### src/rtl/i2c_pkg.sv
// Shared I2C slave-responder definitions: bus widths, default address and the
// FSM state encoding used by i2c_slave_rsp.
package i2c_pkg;

  localparam int I2C_ADDR_WIDTH = 7;
  localparam int I2C_DATA_WIDTH = 8;
  localparam logic [I2C_ADDR_WIDTH-1:0] I2C_SLAVE_ADDRESS = 7'h22;

  typedef enum logic [2:0] {
    ST_IDLE,
    ST_ADDR,
    ST_ADDR_ACK,
    ST_WR_BYTE,
    ST_WR_ACK,
    ST_RD_BYTE,
    ST_RD_ACK,
    ST_IGNORE
  } i2c_rsp_state_t;

endpackage

### src/rtl/i2c_bus_cond_det.sv
// Brings SCL/SDA into the clk_i domain and flags SCL edges plus START/STOP
// conditions as single-cycle pulses on the synchronized values.
module i2c_bus_cond_det (
  input  logic clk_i,
  input  logic rst_i,
  input  logic scl_i,
  input  logic sda_i,
  output logic scl_rise,
  output logic scl_fall,
  output logic start_det,
  output logic stop_det,
  output logic sda_s
);

  logic [1:0] scl_sync;
  logic [1:0] sda_sync;
  logic       scl_prev;
  logic       sda_prev;
  logic       scl_s;

  // Two-flop synchronizers plus one history flop per line for edge detection;
  // the idle bus is high, so everything resets to 1.
  always_ff @(posedge clk_i) begin
    if (rst_i) begin
      scl_sync <= 2'b11;
      sda_sync <= 2'b11;
      scl_prev <= 1'b1;
      sda_prev <= 1'b1;
    end else begin
      // NOTE: non-blocking assignments let every flop sample the pre-edge value,
      // which is what makes this a shift chain rather than a single wire.
      scl_sync <= {scl_sync[0], scl_i};
      sda_sync <= {sda_sync[0], sda_i};
      scl_prev <= scl_sync[1];
      sda_prev <= sda_sync[1];
    end
  end

  assign scl_s = scl_sync[1];
  assign sda_s = sda_sync[1];

  // SCL must be stably high on both samples for an SDA edge to count as START/STOP.
  assign scl_rise  =  scl_s & ~scl_prev;
  assign scl_fall  = ~scl_s &  scl_prev;
  assign start_det =  scl_s &  scl_prev &  sda_prev & ~sda_s;
  assign stop_det  =  scl_s &  scl_prev & ~sda_prev &  sda_s;

endmodule

### src/rtl/i2c_slave_rsp.sv
// I2C slave with a small register file: the first write byte sets the pointer,
// later write bytes store at the pointer, reads stream from the pointer. The
// pointer auto-increments and wraps at MEM_DEPTH in both directions.
module i2c_slave_rsp #(
  parameter int I2C_ADDR_WIDTH = i2c_pkg::I2C_ADDR_WIDTH,
  parameter int I2C_DATA_WIDTH = i2c_pkg::I2C_DATA_WIDTH,
  parameter logic [I2C_ADDR_WIDTH-1:0] SLAVE_ADDRESS = i2c_pkg::I2C_SLAVE_ADDRESS,
  parameter int MEM_DEPTH = 16
) (
  input  logic                         clk_i,
  input  logic                         rst_i,
  input  logic                         scl_i,
  input  logic                         sda_i,
  output logic                         sda_o,
  output logic                         busy,
  output logic                         rx_valid,
  output logic [$clog2(MEM_DEPTH)-1:0] rx_ptr,
  output logic [I2C_DATA_WIDTH-1:0]    rx_data
);

  import i2c_pkg::*;

  localparam int PTR_W = $clog2(MEM_DEPTH);
  localparam int CNT_W = $clog2(I2C_DATA_WIDTH + 1);
  localparam logic [CNT_W-1:0] CNT_FULL = CNT_W'(I2C_DATA_WIDTH);

  logic scl_rise, scl_fall, start_det, stop_det, sda_s;

  i2c_rsp_state_t              state_q, state_nxt;
  logic [CNT_W-1:0]            bit_cnt_q;
  logic [I2C_DATA_WIDTH-1:0]   shift_q;
  logic [PTR_W-1:0]            ptr_q;
  logic                        wr_first_q;
  logic                        ack_q;
  logic [I2C_DATA_WIDTH-1:0]   mem_q [MEM_DEPTH];

  logic byte_done;
  logic addr_match;
  logic rw_bit;

  i2c_bus_cond_det u_det (
    .clk_i     (clk_i),
    .rst_i     (rst_i),
    .scl_i     (scl_i),
    .sda_i     (sda_i),
    .scl_rise  (scl_rise),
    .scl_fall  (scl_fall),
    .start_det (start_det),
    .stop_det  (stop_det),
    .sda_s     (sda_s)
  );

  assign byte_done  = (bit_cnt_q == CNT_FULL);
  assign addr_match = (shift_q[I2C_DATA_WIDTH-1 -: I2C_ADDR_WIDTH] == SLAVE_ADDRESS);
  assign rw_bit     = shift_q[0];

  // State register.
  always_ff @(posedge clk_i) begin
    if (rst_i) state_q <= ST_IDLE;
    else       state_q <= state_nxt;
  end

  // Next-state logic: START/STOP win over everything, otherwise advance on SCL falls.
  always_comb begin
    // NOTE: assigning a default before any branch keeps this block free of latches.
    state_nxt = state_q;
    if (start_det) begin
      state_nxt = ST_ADDR;
    end else if (stop_det) begin
      state_nxt = ST_IDLE;
    end else if (scl_fall) begin
      case (state_q)
        ST_ADDR:     if (byte_done) state_nxt = addr_match ? ST_ADDR_ACK : ST_IGNORE;
        ST_ADDR_ACK: state_nxt = rw_bit ? ST_RD_BYTE : ST_WR_BYTE;
        ST_WR_BYTE:  if (byte_done) state_nxt = ST_WR_ACK;
        ST_WR_ACK:   state_nxt = ST_WR_BYTE;
        ST_RD_BYTE:  if (byte_done) state_nxt = ST_RD_ACK;
        ST_RD_ACK:   state_nxt = ack_q ? ST_IGNORE : ST_RD_BYTE;
        default:     state_nxt = state_q;
      endcase
    end
  end

  // Busy covers the addressed part of a transaction, from address ACK onward.
  always_comb begin
    busy = 1'b0;
    case (state_q)
      ST_ADDR_ACK, ST_WR_BYTE, ST_WR_ACK, ST_RD_BYTE, ST_RD_ACK: busy = 1'b1;
      default: busy = 1'b0;
    endcase
  end

  // Datapath: bit shifting, pointer, register file and the SDA drive. SDA only
  // moves on a detected SCL fall (or releases on START/STOP/reset), so the
  // line is always stable while SCL is high.
  always_ff @(posedge clk_i) begin
    if (rst_i) begin
      sda_o      <= 1'b1;
      rx_valid   <= 1'b0;
      rx_ptr     <= '0;
      rx_data    <= '0;
      bit_cnt_q  <= '0;
      shift_q    <= '0;
      ptr_q      <= '0;
      wr_first_q <= 1'b0;
      ack_q      <= 1'b1;
      // NOTE: the register file is cleared by reset so reads after reset are
      // defined; this costs a reset net on every entry.
      for (int i = 0; i < MEM_DEPTH; i++) mem_q[i] <= '0;
    end else begin
      rx_valid <= 1'b0;
      if (start_det || stop_det) begin
        // A partial byte is simply dropped: nothing is committed until a byte completes.
        bit_cnt_q <= '0;
        sda_o     <= 1'b1;
      end else begin
        if (scl_rise) begin
          case (state_q)
            ST_ADDR, ST_WR_BYTE: begin
              shift_q   <= {shift_q[I2C_DATA_WIDTH-2:0], sda_s};
              bit_cnt_q <= bit_cnt_q + CNT_W'(1);
            end
            ST_RD_BYTE: bit_cnt_q <= bit_cnt_q + CNT_W'(1);
            ST_RD_ACK:  ack_q     <= sda_s;
            default: ;
          endcase
        end
        if (scl_fall) begin
          case (state_q)
            ST_ADDR: begin
              if (byte_done) begin
                bit_cnt_q <= '0;
                sda_o     <= ~addr_match;
              end
            end
            ST_ADDR_ACK: begin
              bit_cnt_q <= '0;
              if (rw_bit) begin
                shift_q <= mem_q[ptr_q];
                sda_o   <= mem_q[ptr_q][I2C_DATA_WIDTH-1];
              end else begin
                sda_o      <= 1'b1;
                wr_first_q <= 1'b1;
              end
            end
            ST_WR_BYTE: begin
              if (byte_done) begin
                bit_cnt_q <= '0;
                sda_o     <= 1'b0;
                if (wr_first_q) begin
                  ptr_q      <= shift_q[PTR_W-1:0];
                  wr_first_q <= 1'b0;
                end else begin
                  mem_q[ptr_q] <= shift_q;
                  rx_valid     <= 1'b1;
                  rx_ptr       <= ptr_q;
                  rx_data      <= shift_q;
                  ptr_q        <= ptr_q + PTR_W'(1);
                end
              end
            end
            ST_WR_ACK: sda_o <= 1'b1;
            ST_RD_BYTE: begin
              if (byte_done) begin
                bit_cnt_q <= '0;
                sda_o     <= 1'b1;
                ptr_q     <= ptr_q + PTR_W'(1);
              end else begin
                shift_q <= {shift_q[I2C_DATA_WIDTH-2:0], 1'b0};
                sda_o   <= shift_q[I2C_DATA_WIDTH-2];
              end
            end
            ST_RD_ACK: begin
              if (!ack_q) begin
                shift_q <= mem_q[ptr_q];
                sda_o   <= mem_q[ptr_q][I2C_DATA_WIDTH-1];
              end else begin
                sda_o <= 1'b1;
              end
            end
            default: sda_o <= 1'b1;
          endcase
        end
      end
    end
  end

endmodule

### config.mk
export PLATFORM = ihp-sg13g2
export DESIGN_NAME = i2c_slave_rsp
export DESIGN_NICKNAME = d
export VERILOG_FILES = /design/src/rtl/i2c_pkg.sv /design/src/rtl/i2c_bus_cond_det.sv /design/src/rtl/i2c_slave_rsp.sv
export SDC_FILE = /design/constraint.sdc
export NUM_CORES = 1
export LEC_CHECK = 0
export ABC_AREA = 1
export BUFFER_PORTS_ARGS = -buffer_cell sg13g2_buf_2
export CELL_PAD_IN_SITES_DETAIL_PLACEMENT = 1
export CELL_PAD_IN_SITES_GLOBAL_PLACEMENT = 2
export CORE_MARGIN = 20
export CORE_UTILIZATION = 42
export CTS_BUF_LIST = sg13g2_buf_8 sg13g2_buf_16
export DETAILED_ROUTE_END_ITERATION = 12
export PLACE_DENSITY = 0.84
export SYNTH_ARGS = -nofsm -noshare
export SYNTH_HDL_FRONTEND = slang
export SYNTH_SLANG_ARGS = --single-unit
### constraint.sdc
create_clock -name clk_i -period 1.4 [get_ports clk_i]
set_input_delay 0.21 -clock clk_i [delete_from_list [all_inputs] [get_ports clk_i]]
set_output_delay 0.21 -clock clk_i [all_outputs]
set_load 0.01 [all_outputs]
==> results of run 1 <==
[kinds of logic (layout without fill, tap and decap cells)]
logic type,after synthesis,count (layout)
flops,173,173
other cells,1,173
simple gates,384,384
compound gates,323,323
mux,1,1
xor+xnor,3,3
buf+inv,121,271
[sequential cells by signal, indices dropped and copies added, names as in the netlist, named ones only]
signal,count
u_det.scl_prev,1
u_det.scl_sync,2
rx_data,8
u_det.sda_prev,1
shift_q,8
sda_o,1
wr_first_q,1
rx_valid,1
bit_cnt_q,4
ack_q,1
rx_ptr,4
state_q,3
ptr_q,4
u_det.sda_sync,2
mem_q,128
[per-layer routing]
metal   global-route usage  part of all wire  vias up
Metal1                   -                 -     3968
Metal2               0.217              0.53     3491
Metal3               0.146              0.45       86
Metal4            0.000965             0.021        7
Metal5                   0           0.00066        -
[worst paths after layout]
check / start / endpoint / slack, ps
worst max register to register: bit_cnt_q[1] / mem_q[4][5] / 70
worst max-delay path: bit_cnt_q[1] / mem_q[4][5] / 70
worst min register to register: u_det.sda_sync[0] / u_det.sda_sync[1] / 260
worst min-delay path: rst_i / shift_q[1] / 40
[cell type report]
type / instances / area share
Tie cell: 173 / 0.0648
Clock buffer: 49 / 0.0776
Sequential cell: 173 / 0.438
Clock inverter: 13 / 0.00365
Timing Repair Buffer: 142 / 0.0727
Multi-Input combinational cell: 711 / 0.324
Inverter: 67 / 0.0197
[power by group through the flow]
stage	logic [uW]	registers, uW	clock network, uW
final	183	6680	5120
after global routing	211	6680	5400
after CTS	167	6680	5160
after detailed placement	162	6740	0
after global placement	160	6740	0
after floorplan	115	6740	0
[synthesized netlist by cell type (all sizes together)]
library cell | number | area (um^2)
nand2 | 252 | 1890
dfrbpq | 173 | 8480
o21ai | 173 | 1570
a21oi | 121 | 1180
inv | 67 | 377
buf | 54 | 492
nor2 | 44 | 341
nand3 | 43 | 390
nand2b | 25 | 227
a22oi | 23 | 250
nor3 | 11 | 122
a21o | 5 | 63.5
nand3b | 3 | 38.1
xor2 | 3 | 43.5
nor2b | 2 | 18.1
nor4 | 2 | 21.8
a221oi | 1 | 14.5
mux2 | 1 | 18.1
nand4 | 1 | 10.9
or2 | 1 | 9.07
tiehi | 1 | 7.26
[stage by stage]
stage | instance area, um^2 | power, uW
6_report | 19400 | 12000
5_1_grt | 19400 | 12300
3_5_place_dp | 17400 | 6900
3_3_place_gp | 17400 | 6900
2_1_floorplan | 16800 | 6850
4_1_cts | 19000 | 12000
[worst max-delay path: cells and delay by family, from the launching register on]
family,cells,cell delay (ps)
and+or+nand+nor,7,600
buffers and inverters,3,290
AOI/OAI and AO/OA,2,110
DFF,1,190
[cells in the final DEF (no fill, tap or decap), types with 9 or more instances in the layout]
cell type	count
nand2_1	225
o21ai_1	173
tiehi	173
dfrbpq_1	167
a21oi_1	105
buf_1	77
inv_1	73
buf_8	47
nand3_1	43
buf_2	41
nor2_1	35
nand2_2	27
nand2b_1	25
a22oi_1	23
a21oi_2	16
buf_16	16
nor2_2	9
[timing repair]
item / in CTS / in global routing
endpoints found under the hold margin: 2 / 0
setup buffers: 0 / 19
gates resized for setup: 2 / 36
hold buffers: 2 / 0
pin swaps: 0 / 11
endpoints found under the setup margin: 1 / 87
==> impl_metrics.yaml, run 1 <==
route:
  metal3WireLength_mm: 16.3
  wl_per_cell_um: 27.3
  drcViolationCount: 0
  dr_wl_metal4_um: 766
  drt_first_pass_iters: 4
  antenna_left: 0
  drt_first_iter_violations: 256
  vias_per_cell: 5.69
  vias: 7552
  wl_mm: 36.2
  wirelength_metal2_mm: 19.2
outcome:
  status: "finished, violations left"
  violations: "fanout limit"
setup_path:
  path_cells: "nor2_2, nand3_1, nor2_2, nand2_2, nor2_2, inv_4, nor3_2, buf_8, a21oi_2, buf_2, nand2_1, o21ai_1"
  arrival_ps: 1570
  reg2reg_depth: 12
  critPathMaxStageDelay_ps: 190
  critPathMaxFanout: 8
  worstSetupPathType: "reg2reg"
  crit_slowest_cell: "dfrbpq_2"
  critical_path_required_ps: 1640
  end_kind: "flip-flop"
  crit_top_cell: "nor2_2"
  start_kind: "flip-flop"
sta:
  hold_viol: 0
  tightest_slew_ps: 351
  min_period_ps: 1330
  fin_ws_ps: 72.8
  fin_skew_ps: 21.5
  drv_fanout: 1
  fin_hold_ws_ps: 36.9
  grt_setup_unrepaired: "yes"
  setup_tns_ps: 0
  slew_headroom: 0.860
  fmax_ghz: 0.753
  setup_viol: 0
  finalCritPeriodShare: 0.948
  slew_viol_final: 0
synth:
  yosys_warnings: 1
  yosys.area_share.simple: 0.197
  syn-cell-area_mm2: 0.0156
  synth_comb_area_leader: "compound AO/OA/AOI/OAI gates"
  ys_types: 30
  synth_compound_area_frac: 0.198
  synthCells: 1006
  synth_area_per_cell_um2: 15.5
  synth-seq-area-share: 0.544
  muxShareOfSynthArea: 0.00117
  yosys.area_share.xor_xnor: 0.00280
  synth-seq-cells: 173
floorplanning:
  start_util: 0.429
  nWellTaps: 0
  die_area_mm2: 0.0541
  io_pins: 19
  core_mm2: 0.0363
  die_h_um: 233
  rows: 50
  dieWidth_um: 233
global_routing:
  grt_use_total: 0.0891
  grt_antenna_before_repair: 0
  grt_overflow: 0
  grt_start_max_net_pins: 17
  grt_pass1_wl_mm: 55.9
  grt_pass1_vias: 8058
finish:
  drive_above_1_share: 0.137
  multi_input_area_mm2: 0.00627
  fillers: 2483
  area_growth_pct: 24.5
  final_cells: 1328
  fin_util: 0.534
  area.sequential_mm2: 0.00849
  nets: 1321
  diodes: 0
placement:
  place_hpwl_mm: 27.0
  place_ws_ps: 22.3
  dpl.cell_count: 1245
  place_congestion: 0.488
  port_buffers: 18
cts:
  cts_tree: "built"
  cts_made_buffers: 49
  worst_skew_pair.late_latency_ps: 380
  clockRootBuffer: "buf_8"
  h-tree-depth: 5
  clk_path_buf_depth: 3
  cts_sinks: 173
  clk_pin_slew_worst_paths_ps: 30
min_path:
  hold_path_class: "in2reg"
  hold_depth: 2
power:
  sw_frac_of_total: 0.154
  power_frac_comb: 0.015
  intPower_uw: 10100
  power_density_mw_per_mm2: 618
  ir_drop_mv: 8.85
  p_clk_frac: 0.427
  p_seq_frac: 0.558
  leakage_uw: 1.03
  switching_power_uw: 1850
run:
  drv_cap: 0
Power figures use the tool's default switching activity.
==> inputs of run 2 (changes only) <==
--- a/config.mk
+++ b/config.mk
@@ -7,9 +7,8 @@
 export LEC_CHECK = 0
 export ABC_AREA = 1
 export BUFFER_PORTS_ARGS = -buffer_cell sg13g2_buf_2
-export CELL_PAD_IN_SITES_DETAIL_PLACEMENT = 1
+export CELL_PAD_IN_SITES_DETAIL_PLACEMENT = 2
 export CELL_PAD_IN_SITES_GLOBAL_PLACEMENT = 2
-export CORE_MARGIN = 20
 export CORE_UTILIZATION = 42
 export CTS_BUF_LIST = sg13g2_buf_8 sg13g2_buf_16
 export DETAILED_ROUTE_END_ITERATION = 12
==> run 2 against run 1 <==
- the run ends with fanout limit, setup timing unresolved
- critical path type unchanged
- hold slack improved by 140 ps
- sequential power barely moved
- sequential share of layout area fell by 1.4 points
- combinational power rose by 25%
- setup slack got worse by 200 ps
- fmax fell by 13%
==> impl_metrics.yaml, run 2 (synthesis results as in run 1) <==
outcome:
  violations: "fanout limit, setup timing"
  status: "finished, violations left"
setup_path:
  start_kind: "flip-flop"
  critPathMaxStageDelay_ps: 190
  path_cells: "nor2_2, nand3_1, nor2_2, nand2_2, nor2_2, inv_4, nor3_2, buf_8, nand2_2, buf_1, o21ai_1"
  critical_path_required_ps: 1630
  worstSetupPathType: "reg2reg"
  arrival_ps: 1760
  critPathMaxFanout: 8
  r2r_start: "bit_cnt_q[0]"
  crit_top_cell: "nor2_2"
  end_kind: "flip-flop"
  crit_slowest_cell: "dfrbpq_2"
  crit_start: "bit_cnt_q[0]"
power:
  sw_frac_of_total: 0.165
  leakage_uw: 1.10
  power_frac_comb: 0.019
  ir_drop_mv: 14.6
  intPower_uw: 10100
  p_seq_frac: 0.550
  switching_power_uw: 2000
  p_clk_frac: 0.431
  p_total_uw: 12200
  power_density_mw_per_mm2: 607
sta:
  fin_ws_ps: -126
  min_period_ps: 1530
  setup_tns_ps: -3800
  fin_hold_ws_ps: 174
  slew_viol_final: 0
  drv_fanout: 1
  slew_headroom: 0.869
  tightest_slew_ps: 329
  fin_skew_ps: 25.7
  finalCritPeriodShare: 1.09
  setup_viol: 98
  grt_setup_unrepaired: "yes"
  hold_viol: 0
  fmax_ghz: 0.655
finish:
  area_growth_pct: 28.6
  largest_reg_flops: 128
  nets: 1367
  fin_util: 0.552
  top_register: "mem_q"
  top_regs: "mem_q: 128 flops, rx_data: 8 flops, shift_q: 8 flops"
  diodes: 0
  drive_above_1_share: 0.170
  layout_commonest_cell: "nand2_1"
  layout_common_cells: "nand2_1, o21ai_1, tiehi"
  fillers: 2263
  final_cells: 1374
placement:
  place_congestion: 0.476
  port_buffers: 18
  dpl.cell_count: 1251
  place_hpwl_mm: 29.3
route:
  drt_first_iter_violations: 567
  drcViolationCount: 0
  wl_mm: 47.6
  vias_per_cell: 6.23
  drt_first_pass_iters: 5
  antenna_left: 0
  wl_per_cell_um: 34.6
  vias: 8557
global_routing:
  grt_pass1_wl_mm: 64.0
  grt_pass1_vias: 8604
  grt_use_total: 0.109
  grt_antenna_before_repair: 0
  grt_start_max_net_pins: 17
  grt_overflow: 0
cts:
  worst_skew_pair.late_latency_ps: 400
  clk_path_buf_depth: 3
  cts_tree: "built"
  h-tree-depth: 5
  clk_pin_slew_worst_paths_ps: 40
  cts_sinks: 173
  clockRootBuffer: "buf_8"
  cts_made_buffers: 49
floorplanning:
  start_util: 0.429
  die_h_um: 228
  core_mm2: 0.0363
  io_pins: 19
  nWellTaps: 0
  rows: 50
  dieWidth_um: 228
  die_area_mm2: 0.0518
run:
  drv_cap: 0
min_path:
  min-delay-start: "rst_i"
  hold_path_class: "in2reg"
run 2: cell count changes in the layout (fill, tap and decap cells not counted), moves of 2 or more:
cell and change:
dfrbpq_2 -2, nand2_1 -21, nor2_1 -5, buf_8 +6, buf_2 +3, a21oi_2 +8, dfrbpq_1 +2, buf_1 +31
nand2_2 +21, inv_1 -3, nor2_2 +5, inv_4 +2, a21oi_1 -8, buf_4 +6
run 2: path summary, 6_finish.rpt:
kind                                     endpoint  slack [ps]  cells past startpoint
worst min-delay path                   shift_q[0]         170                      3
worst max-delay path                  mem_q[6][6]        -130                     11
worst min register to register  u_det.scl_sync[1]         270                      1
worst max register to register        mem_q[6][6]        -130                     11
run 2: worst max-delay path, delay by kind of cell, from the launching register on:
| kind | cells | cell delay [ps] |
|---|---|---|
| compound gates | 1 | 120 |
| buf+inv | 3 | 310 |
| flops | 1 | 190 |
| simple gates | 7 | 760 |
run 2: stage by stage:
| stage | cell area, um^2 | setup slack (ps) |
|---|---|---|
| 2_1_floorplan | 16800 | 188 |
| 3_3_place_gp | 17500 | -34.4 |
| 3_5_place_dp | 17500 | -59.6 |
| 4_1_cts | 19300 | 2.75 |
| 5_1_grt | 20000 | -220 |
| 6_report | 20000 | -126 |
run 2: routing by layer:
layer,part of all wire,global-route usage,wire length [um],vias to the layer above
Metal4,0.049,0.00135,2330,3
Metal1,-,-,-,4071
Metal3,0.39,0.164,18700,284
Metal2,0.56,0.282,26600,4199
Metal5,0.00038,0,18,-
run 2: layout make-up:
cell class                 instances  area (um^2)  area share
tie                              173         1260      0.0627
clock inverter                    13         70.8     0.00354
sequential                       173         8480       0.424
timing repair buffer             188         1890      0.0945
inverter                          67          394      0.0197
clock buffer                      49         1500      0.0751
multi-input combinational        711         6420       0.321
run 2: timing repair:
action / in CTS / in global routing
resized for setup: 11 / 76
setup endpoints to repair: 109 / 93
setup buffers: 19 / 48
hold endpoints to repair: 2 / 0
hold buffers: 2 / 0
pin swaps: 3 / 20
run 2: power by group through the flow:
stage,sequential (uW),clock [uW],combinational [uW]
final,6680,5240,229
after global routing,6680,5510,254
after CTS,6680,5170,170
after detailed placement,6740,0,163
after global placement,6740,0,161
after floorplan,6740,0,115
==> inputs of run 3 (changes only) <==
==> constraint.sdc (replaced) <==
create_clock -name clk_i -period 1.4 [get_ports clk_i]
set_input_delay 0 -clock clk_i [delete_from_list [all_inputs] [get_ports clk_i]]
set_output_delay 0 -clock clk_i [all_outputs]
set_load 0.01 [all_outputs]
==> run 3 against run 2 <==
- the run still ends with fanout limit, setup timing unresolved
- setup slack worse by 53 ps
- register-to-register slack worse by 50 ps
- final cell count down 0.22%
- power up 0.52%
==> impl_metrics.yaml, run 3 (synthesis results as in run 1) <==
placement:
  port_buffers: 18
  place_congestion: 0.475
  place_hpwl_mm: 29.4
  dpl.cell_count: 1246
  placed_area_mm2: 0.0174
sta:
  hold_viol: 0
  slew_viol_final: 0
  finalCritPeriodShare: 1.13
  fin_hold_ws_ps: 163
  drv_fanout: 1
  tightest_slew_ps: 363
  setup_tns_ps: -10550
  grt_setup_unrepaired: "yes"
  slew_headroom: 0.855
  setup_viol: 140
  fin_skew_ps: 11.7
  fin_ws_ps: -179
  fmax_ghz: 0.633
  min_period_ps: 1580
min_path:
  hold_path_class: "in2reg"
floorplanning:
  dieWidth_um: 228
  die_area_mm2: 0.0518
  start_util: 0.429
  nWellTaps: 0
  core_mm2: 0.0363
  io_pins: 19
  rows: 50
  die_h_um: 228
route:
  drt_first_pass_iters: 5
  drt_first_iter_violations: 739
  wl_mm: 51.8
  vias_per_cell: 6.58
  wl_per_cell_um: 37.8
  drcViolationCount: 0
  antenna_left: 0
  vias: 9024
global_routing:
  grt_pass1_wl_mm: 64.2
  grt_start_max_net_pins: 17
  grt_antenna_before_repair: 0
  grt_use_total: 0.109
  grt_overflow: 0
  grt_pass1_vias: 8755
cts:
  cts_tree: "built"
  cts_sinks: 173
  cts_made_buffers: 49
  clk_pin_slew_worst_paths_ps: 40
  clk_path_buf_depth: 3
  worst_skew_pair.late_latency_ps: 380
  h-tree-depth: 5
  clockRootBuffer: "buf_8"
finish:
  final_cells: 1371
  diodes: 0
  area_growth_pct: 31.6
  top_register: "mem_q"
  nets: 1364
  layout_common_cells: "o21ai_1, tiehi, dfrbpq_1"
  post-route-cell-area_mm2: 0.0205
  drive_above_1_share: 0.214
  top_regs: "mem_q: 128 flops, rx_data: 8 flops, shift_q: 8 flops"
  largest_reg_flops: 128
run:
  drv_cap: 0
power:
  ir_drop_mv: 46.8
  leakage_uw: 1.09
  power_density_mw_per_mm2: 596
  p_total_uw: 12200
setup_path:
  critPathMaxFanout: 8
  arrival_ps: 1800
  end_kind: "flip-flop"
  critical_path_required_ps: 1620
  worstSetupPathType: "reg2reg"
  start_kind: "flip-flop"
outcome:
  violations: "fanout limit, setup timing"
  status: "finished, violations left"
## run 3: area by class of cell
cell class                      instances  area (um^2)
Fill cell                            2197        15800
Sequential cell                       173         8480
Multi-Input combinational cell        711         6620
Timing Repair Buffer                  185         2150
Clock buffer                           49         1500
Tie cell                              173         1260
Inverter                               67          397
Clock inverter                         13         70.8
## run 3: what timing repair did
item	CTS	global route
setup buffers	18	46
pin swaps	6	32
endpoints found under the hold margin	4	0
hold buffers	3	0
endpoints found under the setup margin	44	153
resized for setup	15	152
## run 3: worst paths after layout
check	startpoint	endpoint	slack, ps	cells past startpoint
setup / recovery	bit_cnt_q[0]	mem_q[12][1]	-180	10
hold / removal	sda_i	u_det.sda_sync[0]	160	3
setup reg to reg	bit_cnt_q[0]	mem_q[12][1]	-180	10
hold reg to reg	u_det.scl_sync[0]	u_det.scl_sync[1]	280	1
## run 3: metrics by stage
step | setup WS (ps) | util
floorplan | 188 | -
global placement | -80.4 | 0.480
detailed placement | -121 | 0.480
CTS | -7.13 | 0.530
global route | -257 | 0.565
finish | -179 | 0.565
## run 3: worst max-delay path, stage by stage (launching register included)
cell	delay, ps
dfrbpq_2	190
nor2_2	70
nand3_1	120
nor2_2	110
nand2_2	100
nor2_2	150
inv_4	70
nor3_2	110
buf_8	130
nand2_2	160
o21ai_1	210
## run 3: per-layer routing
layer   share of wire  vias up  GRT usage  wire length (um)
Metal5         0.0016        -          0                84
Metal4          0.059       10    0.00203              3070
Metal3           0.38      401      0.167             19800
Metal2           0.56     4541      0.278             28800
Metal1              -     4072          -                 -
## run 3: power by group
part	internal, uW	switching (uW)
registers	6670	5.39
logic	65.4	193
clock network	3420	1860
total	10200	2050
